==> config.mk <==
export PLATFORM = asap7
export DESIGN_NAME = instr_prefetch_buffer
export DESIGN_NICKNAME = d
export VERILOG_FILES = /design/src/rtl/instr_prefetch_buffer.sv
export SDC_FILE = /design/constraint.sdc
export NUM_CORES = 1
export LEC_CHECK = 0
export BUFFER_PORTS_ARGS = -buffer_cell BUFx3_ASAP7_75t_R
export CORE_ASPECT_RATIO = 2
export CORE_MARGIN = 1
export CORE_UTILIZATION = 30
export CORNER = BC
export DETAILED_ROUTE_END_ITERATION = 7
export GPL_TIMING_DRIVEN = 0
export PLACE_DENSITY = 0.55
export SYNTH_ARGS = -nofsm -noshare
export SYNTH_HDL_FRONTEND = slang
export SYNTH_SLANG_ARGS = --single-unit
==> constraint.sdc <==
# times in ps, capacitances in fF
create_clock -name clk -period 409 [get_ports clk]
set_input_delay 20.45 -clock clk [delete_from_list [all_inputs] [get_ports clk]]
set_output_delay 20.45 -clock clk [all_outputs]
set_load 0.5 [all_outputs]
==> src/rtl/instr_prefetch_buffer.sv <==
// Purpose: fetch stage that prefetches instruction words over req/gnt/rvalid and queues {pc, word} for decode.
// Latency: grant at N, rvalid at N+k, instr_valid at N+k+1 (response is registered before decode sees it).
// Backpressure: decode stalls via instr_ready; requests stop once buffered + outstanding fetches reach DEPTH.
//
// Ports:
//   clk, reset                 clock and synchronous active-high reset
//   redirect_valid/_pc         flush buffer, discard in-flight responses, restart fetch at redirect_pc
//   mem_req/_addr/_gnt         fetch request channel (address held while waiting for grant)
//   mem_rvalid/_rdata          in-order responses, one per granted request
//   instr_valid/_ready         decode handshake on the FIFO head
//   instr, instr_pc            head instruction word and its PC
module instr_prefetch_buffer #(
   parameter int unsigned DEPTH    = 4,
   parameter logic [31:0] RESET_PC = 32'h0000_0000
) (
   input  logic        clk,
   input  logic        reset,
   input  logic        redirect_valid,
   input  logic [31:0] redirect_pc,
   output logic        mem_req,
   output logic [31:0] mem_addr,
   input  logic        mem_gnt,
   input  logic        mem_rvalid,
   input  logic [31:0] mem_rdata,
   output logic        instr_valid,
   input  logic        instr_ready,
   output logic [31:0] instr,
   output logic [31:0] instr_pc
);

   localparam int unsigned PW = (DEPTH > 1) ? $clog2(DEPTH) : 1;
   localparam int unsigned CW = PW + 1;
   localparam logic [CW:0] DEPTH_S = (CW+1)'(DEPTH);

   logic [31:0]   fetch_pc_q, fetch_pc_d;
   logic [31:0]   fifo_pc_q [DEPTH];
   logic [31:0]   fifo_pc_d [DEPTH];
   logic [31:0]   fifo_word_q [DEPTH];
   logic [31:0]   fifo_word_d [DEPTH];
   logic [31:0]   ipc_q [DEPTH];
   logic [31:0]   ipc_d [DEPTH];
   logic [PW-1:0] wr_ptr_q, wr_ptr_d, rd_ptr_q, rd_ptr_d;
   logic [PW-1:0] ipc_wr_q, ipc_wr_d, ipc_rd_q, ipc_rd_d;
   logic [CW-1:0] count_q, count_d;
   logic [CW-1:0] outstanding_q, outstanding_d;
   logic [CW-1:0] drop_q, drop_d;

   logic credit_ok, gnt_fire, rsp_fire, push, pop;
   logic unused_redirect_lsbs;

   assign unused_redirect_lsbs = ^redirect_pc[1:0];

   // Credit rule: every granted fetch already owns a FIFO slot, so a push can never find the FIFO full.
   assign credit_ok   = ({1'b0, count_q} + {1'b0, outstanding_q}) < DEPTH_S;
   assign mem_req     = !reset && !redirect_valid && credit_ok;
   assign mem_addr    = fetch_pc_q;
   assign gnt_fire    = mem_req && mem_gnt;
   // A response with nothing outstanding is a bus protocol violation and is ignored entirely.
   assign rsp_fire    = mem_rvalid && (outstanding_q != '0);
   assign push        = rsp_fire && (drop_q == '0) && !redirect_valid;
   assign instr_valid = (count_q != '0);
   assign pop         = instr_valid && instr_ready && !redirect_valid;
   assign instr       = fifo_word_q[rd_ptr_q];
   assign instr_pc    = fifo_pc_q[rd_ptr_q];

   always_comb begin
      fetch_pc_d    = fetch_pc_q;
      fifo_pc_d     = fifo_pc_q;
      fifo_word_d   = fifo_word_q;
      ipc_d         = ipc_q;
      wr_ptr_d      = wr_ptr_q;
      rd_ptr_d      = rd_ptr_q;
      ipc_wr_d      = ipc_wr_q;
      ipc_rd_d      = ipc_rd_q;
      count_d       = count_q;
      drop_d        = drop_q;
      outstanding_d = outstanding_q + CW'(gnt_fire) - CW'(rsp_fire);

      // The in-flight PC queue tracks every outstanding request, including ones that will be dropped,
      // so it stays aligned with the response stream across redirects.
      if (gnt_fire) begin
         ipc_d[ipc_wr_q] = fetch_pc_q;
         ipc_wr_d        = ipc_wr_q + PW'(1);
      end
      if (rsp_fire) begin
         ipc_rd_d = ipc_rd_q + PW'(1);
      end

      if (redirect_valid) begin
         fetch_pc_d = {redirect_pc[31:2], 2'b00};
         // Everything still in flight after this cycle belongs to the old stream; drop_q is a subset of it.
         drop_d     = outstanding_q - CW'(rsp_fire);
         wr_ptr_d   = '0;
         rd_ptr_d   = '0;
         count_d    = '0;
      end else begin
         if (gnt_fire) begin
            fetch_pc_d = fetch_pc_q + 32'd4;
         end
         if (rsp_fire && (drop_q != '0)) begin
            drop_d = drop_q - CW'(1);
         end
         if (push) begin
            fifo_pc_d[wr_ptr_q]   = ipc_q[ipc_rd_q];
            fifo_word_d[wr_ptr_q] = mem_rdata;
            wr_ptr_d              = wr_ptr_q + PW'(1);
         end
         if (pop) begin
            rd_ptr_d = rd_ptr_q + PW'(1);
         end
         count_d = count_q + CW'(push) - CW'(pop);
      end
   end

   always_ff @(posedge clk) begin
      if (reset) begin
         fetch_pc_q    <= {RESET_PC[31:2], 2'b00};
         wr_ptr_q      <= '0;
         rd_ptr_q      <= '0;
         ipc_wr_q      <= '0;
         ipc_rd_q      <= '0;
         count_q       <= '0;
         outstanding_q <= '0;
         drop_q        <= '0;
      end else begin
         fetch_pc_q    <= fetch_pc_d;
         wr_ptr_q      <= wr_ptr_d;
         rd_ptr_q      <= rd_ptr_d;
         ipc_wr_q      <= ipc_wr_d;
         ipc_rd_q      <= ipc_rd_d;
         count_q       <= count_d;
         outstanding_q <= outstanding_d;
         drop_q        <= drop_d;
      end
   end

   // Storage arrays need no reset: contents are only observed behind count/outstanding.
   always_ff @(posedge clk) begin
      fifo_pc_q   <= fifo_pc_d;
      fifo_word_q <= fifo_word_d;
      ipc_q       <= ipc_d;
   end

endmodule

# Word-level counts from Yosys, hierarchy flattened
# Cells that the tools add are included.
[totals]
reg_bits = 433
word_cells = 86
output_inout_bits = 98
input_bits = 70
[classes]
n_lt_le_gt_ge = 7
bitwise = 5
mux = 20
reduce_logical = 21
addsub = 12
[ops]
columns = ["operator", "n"]
rows = [
  ["$bwmux 128", 3],
  ["$mux 32", 10],
  ["$bmux 32 s2", 3],
  ["$demux 32 s2", 2],
  ["$add 32x3->32 const B", 1],
  ["$ge 3x3->1 const B", 4],
  ["$not 2->3", 4],
  ["$logic_and 1x1->1", 11],
  ["$reduce_bool 3->1", 3],
  ["$sub 3x1->3", 3],
  ["$add 2x1->2 const B", 4],
  ["$add 3x1->3", 2],
  ["$lt 3x1->1 const B", 2],
  ["$mux 3", 2],
  ["$add 3x3->4", 1],
  ["$lt 4x3->1 const B", 1],
  ["$reduce_bool 2->1", 2],
  ["$logic_not 3->1", 1],
  ["$sub 3x1->3 const B", 1],
  ["$logic_not 1->1", 2],
  ["$reduce_and 2->1", 1],
  ["$reduce_or 2->1", 1],
  ["$not 1->1", 1],
]

# Logic depth before layout (Yosys ltp)
# Gate-level depths: netlist (run 1).
[depth]
word_depth = 6
mapped_depth = 11
depth_no_buf = 9

# Least setup slack after synthesis (run 1)
# No wires, ideal clock.
[synth_timing]
path_kind = "register to register"
from = "register outstanding_q[1]"
to = "register count_q[2]"
path_buffers = 2
required_time_ps = 394.0
arrival_ps = 251.2
path_slack_ps = 142.8
setup_time_ps = 15.0
stages_incl_launch_ff = 12
synth_period_minus_slack_ps = 266.2
cell_sequence = "DFFHQNx1 -> BUFx3 -> NAND3x2 -> AND3x1 -> BUFx2 -> XNOR2x2 -> OR3x1 -> INVx1 -> FAx1 -> XNOR2x2 -> XNOR2x2 -> AND2x2"
[synth_via]
elab_chain_len = 6
[synth_lines]
columns = ["element", "line_no", "rtl"]
rows = [
  ["from (decl)", "45", "logic [CW-1:0] outstanding_q, outstanding_d;"],
  ["from (signal assigned)", "132", "outstanding_q <= outstanding_d;"],
  ["$reduce_bool 3->1", "59", "assign rsp_fire = mem_rvalid && (outstanding_q != '0);"],
  ["$logic_and 1x1->1", "59", ""],
  ["$logic_and 1x1->1 (2 in series)", "60", "assign push = rsp_fire && (drop_q == '0) && !redirect_valid;"],
  ["$add 3x1->3", "111", "count_d = count_q + CW'(push) - CW'(pop);"],
  ["$sub 3x1->3", "111", ""],
  ["to (signal assigned)", "131", "count_q <= count_d;"],
  ["to (decl)", "44", "logic [CW-1:0] count_q, count_d;"],
]
# No other way between the ends.
# A chain may end at the register's enable or synchronous reset.

# Final worst setup path (run 1)
[layout_timing]
from = "register rd_ptr_q[1]"
to = "output instr_pc[19]"
[layout_via]
elab_chain_len = 4
[layout_lines]
columns = ["element", "line_no", "rtl"]
rows = [
  ["from (decl)", "42", "logic [PW-1:0] wr_ptr_q, wr_ptr_d, rd_ptr_q, rd_ptr_d;"],
  ["from (signal assigned)", "128", "rd_ptr_q <= rd_ptr_d;"],
  ["$not 2->3 (not written as such)", "64", "assign instr_pc = fifo_pc_q[rd_ptr_q];"],
  ["$bmux 32 s2", "64", ""],
  ["$mux 32 (not written as such) (2 in series)", "64", ""],
  ["to (decl)", "28", "output logic [31:0] instr_pc"],
]
# No other way between the ends. The select of a mux whose other input is x is not followed.

==> results of run 1 <==
worst reg2reg max path, stage by stage, from the launching register on:
cell	delay [ps]
DFFHQNx1	45
BUFx3	25
NAND3x2	24
AND3x1	21
BUFx2	23
XNOR2x2	29
OR3x1	20
INVx1	10
FAx1	15
XNOR2x2	26
XNOR2x2	21
AND2x2	14
per-layer routing:
layer | global-route usage [%] | routed length (um)
M2 | 15.1 | 2470
M3 | 22.0 | 4640
M4 | 1.66 | 523
M5 | 2.31 | 297
M6 | 0 | 0
M7 | 0 | 0
cell type report:
type	instances	area [um2]
Sequential cell	415	121
Tap cell	322	9.39
Fill cell	4515	609
Tie cell	4	0.175
Inverter	233	10.2
Clock inverter	7	0.919
Timing Repair Buffer	391	30.8
Multi-Input combinational cell	1454	140
Buffer	189	14.3
Clock buffer	30	10.3
path summary, 6_finish.rpt:
check | slack [ps] | from | end
max | 112 | rd_ptr_q[1] | instr_pc[19]
min | 9 | mem_rdata[5] | fifo_word_q[37]
max reg2reg | 131 | outstanding_q[1] | count_q[2]
min reg2reg | 37 | ipc_q[90] | ipc_q[90]
synthesized netlist by cell type, drive strengths merged:
cell type    n  area (um2)
AND3        24        2.10
TIELO        1      0.0437
AO31         1       0.233
OAI21        3       0.350
DFFHQN     415         121
OR2         74        6.47
OR3         27        2.36
AOI22        3       0.437
AOI211       3       0.525
AND2       106        9.27
AND5         6       0.700
OR5          4       0.467
AO221        1       0.146
AND4         7       0.714
AOI21       33        3.85
INV        233        10.2
AO21       286        25.0
NOR2       153        13.4
AO32        18        2.10
NAND3        3       0.612
NAND2      285        24.9
OAI22        2       0.292
OA211      103        12.0
OA31         2       0.437
BUF        189        14.3
NOR3         4       0.642
AO211        1       0.233
FA           2       0.408
AO22         8        1.05
OA21       269        27.5
MAJ          1       0.131
OR4         14        1.43
XNOR2       11        1.76
power groups by stage:
stage / Clock [mW] / Combinational, mW / Sequential, mW
after global routing: 1.38 / 1.97 / 2.43
after CTS: 1.34 / 1.88 / 2.42
after floorplan: 0 / 1.35 / 2.45
after detailed placement: 0 / 1.77 / 2.47
final: 1.32 / 1.87 / 2.41
after global placement: 0 / 1.75 / 2.47
registers in the layout (all words and copies together), names as in the netlist:
signal         flops
fifo_word_q      128
fifo_pc_q        120
ipc_rd_q           2
drop_q             3
ipc_q            120
outstanding_q      3
count_q            3
rd_ptr_q           2
wr_ptr_q           2
ipc_wr_q           2
mem_addr          30
per-stage QoR:
step | area [um2] | util, % | setup WS [ps]
floorplan | 285 | - | 143
global placement | 308 | 32.6 | 133
detailed placement | 308 | 32.6 | 130
CTS | 337 | 35.6 | 103
global route | 337 | 35.6 | 96.5
finish | 337 | 35.6 | 112
cells by family (layout without fill, tap and decap cells):
kind of cell | after synthesis | in the layout | synth area share (%)
AOI/OAI and AO/OA | 733 | 733 | 26.0
adders and majority gates | 3 | 3 | 0.189
other | 1 | 4 | 0.0153
DFF | 415 | 415 | 42.5
buffers and inverters | 422 | 850 | 8.58
and+or+nand+nor | 707 | 707 | 22.1
xor gates and xnor gates | 11 | 11 | 0.619
==> results.toml, run 1 <==
[cells_and_area]
area_growth_pct = 18.1
drive_gt1_share_pct = 43.6
final_cell_mix = "DFFHQNx1, BUFx2, AO21x1"
insertedDiodeCount = 0
fin_cells = 3045
final_nets = 2781
layout_commonest_cell = "DFFHQNx1"

[floorplan]
ioPinCount = 168
coreArea_um2 = 946
die_y_um = 45.6
die_w_um = 23.8
fp-row-count = 161
dieArea_um2 = 1080
start_util_pct = 30.1

[worst_hold_path]
hp-class = "input port to flip-flop"
hold_path_depth = 5

[pwr]
finalPower_mw = 5.60
leakage_nw = 231
power.switching_mw = 1.62
p_per_area_nw_per_um2 = 16600
seq_power_share_pct = 43.1
ir_drop_v = 0.00861
internal_power_mw = 3.98
p_comb_share_pct = 33.3
clkPwrFrac_pct = 23.6
p_sw_share_pct = 28.9

[cts]
ctsHoldBuffers = 232
path_clk_slew_ps = 16
cts_buffer_depth = 3
cts_tree = "done"
cts_repair_resize_count = 0
postCtsSetupBuffers = 0
clk_latency_ps = 66
root_buffer = "BUFx16f"
numCtsBuffers = 21
clock_sinks = 415
htree_levels = 1

[placed_design]
hpwl_mm = 6.11
place_inst = 2776
gp_congestion = 0.570
io_buffers = 159

[worst_setup_path]
path_buf_inv = 4
crit_cells = 6
crit_top_cell = "BUFx2"
path_cells = "BUFx2 -> INVx1 -> BUFx2 -> OA211x2 -> AO21x1 -> BUFx3"
crit_slowest_cell = "OA211x2"
crit_path_start_kind = "flip-flop"
rr_worst_depth = 11
worstPathArrival_ps = 277
worst_ep_required_time_ps = 389
crit_family = "buffers and inverters"
cp_max_fo = 10
endpoint_kind = "output port"
critical_path_class = "flip-flop to output port"
cpPeakStageDelay_ps = 36

[grt]
gr-usage-all-layers_pct = 8.63
grt_pass1_wl_mm = 11.5
grt_pass1_vias = 20200
grt_max_degree = 28
globalRouteOverflowTotal = 0

[route]
wl_per_cell_um = 2.60
num_vias = 20700
viasPerCell = 6.80
drt_pass1_iterations = 4
drc_errors = 0
ant_nets = 0
drtIter0Drc = 284
wl_mm = 7.93

[synth]
yosys_register_bits = 415
syn_area_um2 = 285
ys_warn_count = 1
yosysSeqAreaShare_pct = 42.5
ys_types = 37
synth_cells = 2292
avgSynthCellArea_um2 = 0.124

[sta]
slew_headroom_pct = 78.8
slew_viol_final = 0
final.min_clock_period_ps = 297
finalSetupViolCount = 0
worstMarginPinSlew_ps = 67.8
fin_worst_skew_ps = 6.46
period_share_pct = 72.7
grt_setup_unrepaired = "no"
setup_tns_ps = 0
fmax_mhz = 3360
hold_viol = 0
hold_slack_ps = 8.70

[job]
drv_cap = 0

[run_status]
status = "completed"
Power figures use the tool's default switching activity.
==> run 2, diff against run 1 <==
clock period = 300 ps   (was 409 ps; I/O delays follow)
==> run 2 against run 1 <==
Against the previous run:
- sequential share of layout area decreased by 0.31 points
- final cell count increased by 1.3%
- die area unchanged
- clock-buffer cell count unchanged
- setup slack got worse by 91 ps
- combinational power increased by 37%
- critical path type unchanged
- highest routed layer unchanged
==> results.toml, run 2 (synthesis gave the netlist of run 1 again) <==
[worst_setup_path]
rrSetupSlack_ps = 22
reg2reg_from = "outstanding_q[1]"
cp_max_fo = 10
rr_worst_depth = 11
endpoint_kind = "output port"
crit_path_end = "instr_pc[19]"
critical_path_class = "flip-flop to output port"
worst_ep_required_time_ps = 285
crit_path_start = "rd_ptr_q[0]"
crit_path_start_kind = "flip-flop"
worstReg2RegEnd = "count_q[2]"
worstPathArrival_ps = 264

[route]
ant_nets = 0
num_vias = 21000
wl_m4_um = 522
wl_mm = 7.97
wl_m2_mm = 2.49
wl_per_cell_um = 2.58
wl_m3_mm = 4.65
drtIter0Drc = 279
drc_errors = 0
viasPerCell = 6.80
drt_pass1_iterations = 5

[pwr]
p_per_area_nw_per_um2 = 22500
leakage_nw = 233
finalPower_mw = 7.65
ir_drop_v = 0.0118

[cts]
postCtsSetupBuffers = 0
numCtsBuffers = 21
clock_sinks = 415
root_buffer = "BUFx16f"
htree_levels = 1
path_clk_slew_ps = 16
cts_tree = "done"
clk_latency_ps = 64
cts_buffer_depth = 3

[grt]
grt_pass1_vias = 20400
grt_pass1_wl_mm = 11.6
grt_max_degree = 28
gr-usage-all-layers_pct = 8.67
globalRouteOverflowTotal = 0

[cells_and_area]
area_growth_pct = 19.1
regMostFlops = "fifo_word_q"
drive_gt1_share_pct = 44.4
largest_reg_flops = 128
n_fill_cell = 4506
reg_top3 = "fifo_word_q: 128 flops, fifo_pc_q: 120 flops, ipc_q: 120 flops"
layout_commonest_cell = "BUFx2"
insertedDiodeCount = 0
final_nets = 2821
final_area_um2 = 340
final_cell_mix = "BUFx2, DFFHQNx1, AO21x1"

[job]
drv_cap = 0

[sta]
fmax_mhz = 3590
slew_viol_final = 0
final.min_clock_period_ps = 279
grt_setup_unrepaired = "no"
slew_headroom_pct = 79.0
worstMarginPinSlew_ps = 67.3
finalSetupViolCount = 0
fin_worst_skew_ps = 6.19
setup_tns_ps = 0
hold_viol = 0
period_share_pct = 93.0

[floorplan]
coreArea_um2 = 946
fp-row-count = 161
start_util_pct = 30.1
dieArea_um2 = 1080
ioPinCount = 168
die_w_um = 23.8
die_y_um = 45.6

[placed_design]
hpwl_mm = 6.11
io_buffers = 159
gp_congestion = 0.570
dpl_cell_area_um2 = 308

[worst_hold_path]
hp-class = "input port to flip-flop"

[run_status]
status = "completed"
## run 2: cell types whose count changed in the layout (fill, tap and decap cells not counted), sizes merged
| cell | before | now |
|---|---|---|
| BUF | 610 | 650 |
## run 2: final cells by class
cell class	count	area, um2	share of cell area (%)
repair buffers	431	33.7	9.94
inverters	233	10.2	3.01
clock inverters	7	0.919	0.271
tie cells	4	0.175	0.0515
flip-flops and latches	415	121	35.6
clock buffers	30	10.3	3.04
well taps	322	9.39	2.77
multi-input cells	1454	140	41.1
plain buffers	189	14.3	4.20
## run 2: power by group
group / internal [mW] / switching, mW
combinational: 1.42 / 1.14
clock: 1.03 / 0.770
sequential: 2.99 / 0.304
## run 2: critical path: stages (launching register included)
cell and delay [ps]:
DFFHQNx1 36, BUFx2 22, BUFx2 28, BUFx2 37, NAND2x1 9, OA211x2 27, AO21x1 20, BUFx3 15
## run 2: through the flow
step	util, %	std cells	hold slack [ps]	worst slack (ps)
final	35.9	3085	4.65	21.1
after floorplan	-	2295	17.3	33.8
after detailed placement	32.6	2776	29.7	21.3
after global placement	32.6	2776	29.8	24.4
after CTS	35.9	3085	0.146	9.48
after global routing	35.9	3085	1.40	5.13
## run 2: timing repair
| action | 4_1_cts | 5_1_grt |
|---|---|---|
| endpoints found under the hold margin | 170 | 0 |
| gates resized for setup | 1 | 0 |
| hold buffers | 272 | 0 |
| setup endpoints to repair | 1 | 0 |
## run 2: worst min-delay path by stage
stage / startpoint / end / slack (ps) / cells past startpoint
6_report: mem_rdata[29] / fifo_word_q[93] / 5 / 5
5_1_grt: mem_rdata[29] / fifo_word_q[93] / 1 / 5
4_1_cts: redirect_pc[11] / mem_addr[11] / 0.1 / 7
3_5_place_dp: redirect_pc[12] / mem_addr[12] / 30 / 3
3_3_place_gp: redirect_pc[12] / mem_addr[12] / 30 / 3
2_1_floorplan: redirect_pc[12] / mem_addr[12] / 17 / 2
## run 2: per-layer routing
layer | part of all wire (%) | track usage, %
M5 | 3.8 | 2.32
M3 | 58 | 22.0
M6 | 0 | 0
M4 | 6.6 | 1.65
M2 | 31 | 15.2
M7 | 0 | 0
==> run 3, diff against run 2 <==
BUFFER_PORTS_ARGS = -buffer_cell BUFx2_ASAP7_75t_R   (was -buffer_cell BUFx3_ASAP7_75t_R)
clock period = 340 ps   (was 300 ps; I/O delays follow)
==> run 3 against run 2 <==
Against the previous run:
- sequential cell count unchanged
- sequential share of layout area is 0.20 points higher
- largest power group unchanged
- die area is the same
- non-clock buffer count decreased by 7
- wire length shrank 0.34%
- clock skew is 1.7 ps higher
- final cell count decreased by 0.13%
- via count is 0.30% lower
- setup slack improved by 27 ps
- final area shrank 0.55%
- clock power decreased by 4%
- first-iteration DRC count up 19%
==> results.toml, run 3 (synthesis gave the netlist of run 1 again) <==
[sta]
fmax_mhz = 3430
grt_setup_unrepaired = "no"
period_share_pct = 85.7
finalSetupViolCount = 0
fin_worst_skew_ps = 7.91
worstMarginPinSlew_ps = 65.1
setup_tns_ps = 0
final.min_clock_period_ps = 292
slew_viol_final = 0
hold_viol = 0
slew_headroom_pct = 79.7

[cells_and_area]
reg_top3 = "fifo_word_q: 128 flops, fifo_pc_q: 120 flops, ipc_q: 120 flops"
layout_commonest_cell = "BUFx2"
final_area_um2 = 338
area_growth_pct = 18.5
final_cell_mix = "BUFx2, DFFHQNx1, AO21x1"
n_fill_cell = 4436
insertedDiodeCount = 0
final_nets = 2815
largest_reg_flops = 128
regMostFlops = "fifo_word_q"
drive_gt1_share_pct = 44.3
finish.utilization_pct = 35.7

[cts]
clock_sinks = 415
htree_levels = 1
clk_latency_ps = 67
cts_repair_resize_count = 0
path_clk_slew_ps = 16
ctsHoldBuffers = 265
numCtsBuffers = 22
root_buffer = "BUFx16f"
cts_buffer_depth = 3
cts_tree = "done"
postCtsSetupBuffers = 0

[run_status]
status = "completed"

[route]
wl_mm = 7.94
wl_per_cell_um = 2.58
drtIter0Drc = 331
num_vias = 20900
wl_m4_um = 511
wl_m3_mm = 4.61
drt_pass1_iterations = 4
drc_errors = 0
wl_m2_mm = 2.51
ant_nets = 0
viasPerCell = 6.79

[floorplan]
start_util_pct = 30.1
die_w_um = 23.8
coreArea_um2 = 946
ioPinCount = 168
fp-row-count = 161
die_y_um = 45.6
dieArea_um2 = 1080

[grt]
grt_busiest_layer = "M3"
globalRouteOverflowTotal = 0
use_m4_pct = 1.53
grtUsagem3_pct = 21.7
grt_max_degree = 26
grt_pass1_vias = 20200
grt_pass1_wl_mm = 11.6
globalRoutem2Util_pct = 15.5
gr-usage-all-layers_pct = 8.65

[placed_design]
hpwl_mm = 6.10
gp_congestion = 0.574
dpl_cell_area_um2 = 306
io_buffers = 159

[worst_setup_path]
worst_ep_required_time_ps = 323
cp_max_fo = 10
endpoint_kind = "output port"
worstPathArrival_ps = 275
crit_path_start_kind = "flip-flop"
critical_path_class = "flip-flop to output port"

[pwr]
ir_drop_v = 0.0128
finalPower_mw = 6.79
p_per_area_nw_per_um2 = 20100
leakage_nw = 230

[job]
drv_cap = 0

[worst_hold_path]
hp-class = "input port to flip-flop"
[run 3: path summary, 6_finish.rpt]
path,cells past startpoint,slack (ps),startpoint,to
setup / recovery,6,48,rd_ptr_q[1],instr_pc[19]
hold / removal,5,7,mem_rdata[20],fifo_word_q[52]
setup reg to reg,11,60,outstanding_q[1],count_q[2]
hold reg to reg,1,37,ipc_q[71],ipc_q[71]
[run 3: critical path, cell delays in order (launching register included)]
cell,delay (ps)
DFFHQNx1,36
BUFx2,28
INVx1,33
BUFx2,33
OA211x2,36
AO21x1,20
BUFx2,15
[run 3: metrics by stage]
step | worst slack (ps) | hold WS (ps) | instances
2_1_floorplan | 73.8 | 19.3 | 2295
3_3_place_gp | 64.3 | 33.0 | 2776
3_5_place_dp | 60.5 | 33.3 | 2776
4_1_cts | 37.6 | 0.0400 | 3081
5_1_grt | 32.4 | 4.51 | 3081
6_report | 48.5 | 6.80 | 3081
[run 3: layer usage]
layer	part of all wire (%)	vias to the layer above
M2	32	11500
M5	3.9	0
M3	58	903
M7	0	-
M6	0	0
M4	6.4	138
M1	-	8385
[run 3: cell type report]
cell class	count	area [um2]	share of cell area, %
well taps	322	9.39	2.78
repair buffers	424	30.9	9.15
plain buffers	189	14.3	4.23
clock buffers	34	11.6	3.44
tie cells	4	0.175	0.0518
multi-input cells	1454	140	41.3
clock inverters	6	0.583	0.173
flip-flops and latches	415	121	35.8
inverters	233	10.2	3.02
[run 3: power breakdown]
part | internal, mW | total [mW] | switching (mW) | leakage [nW]
Clock | 1.02 | 1.72 | 0.696 | 12.3
Combinational | 1.18 | 2.17 | 0.988 | 159
Sequential | 2.64 | 2.91 | 0.269 | 59.6
Total | 4.84 | 6.79 | 1.95 | 230
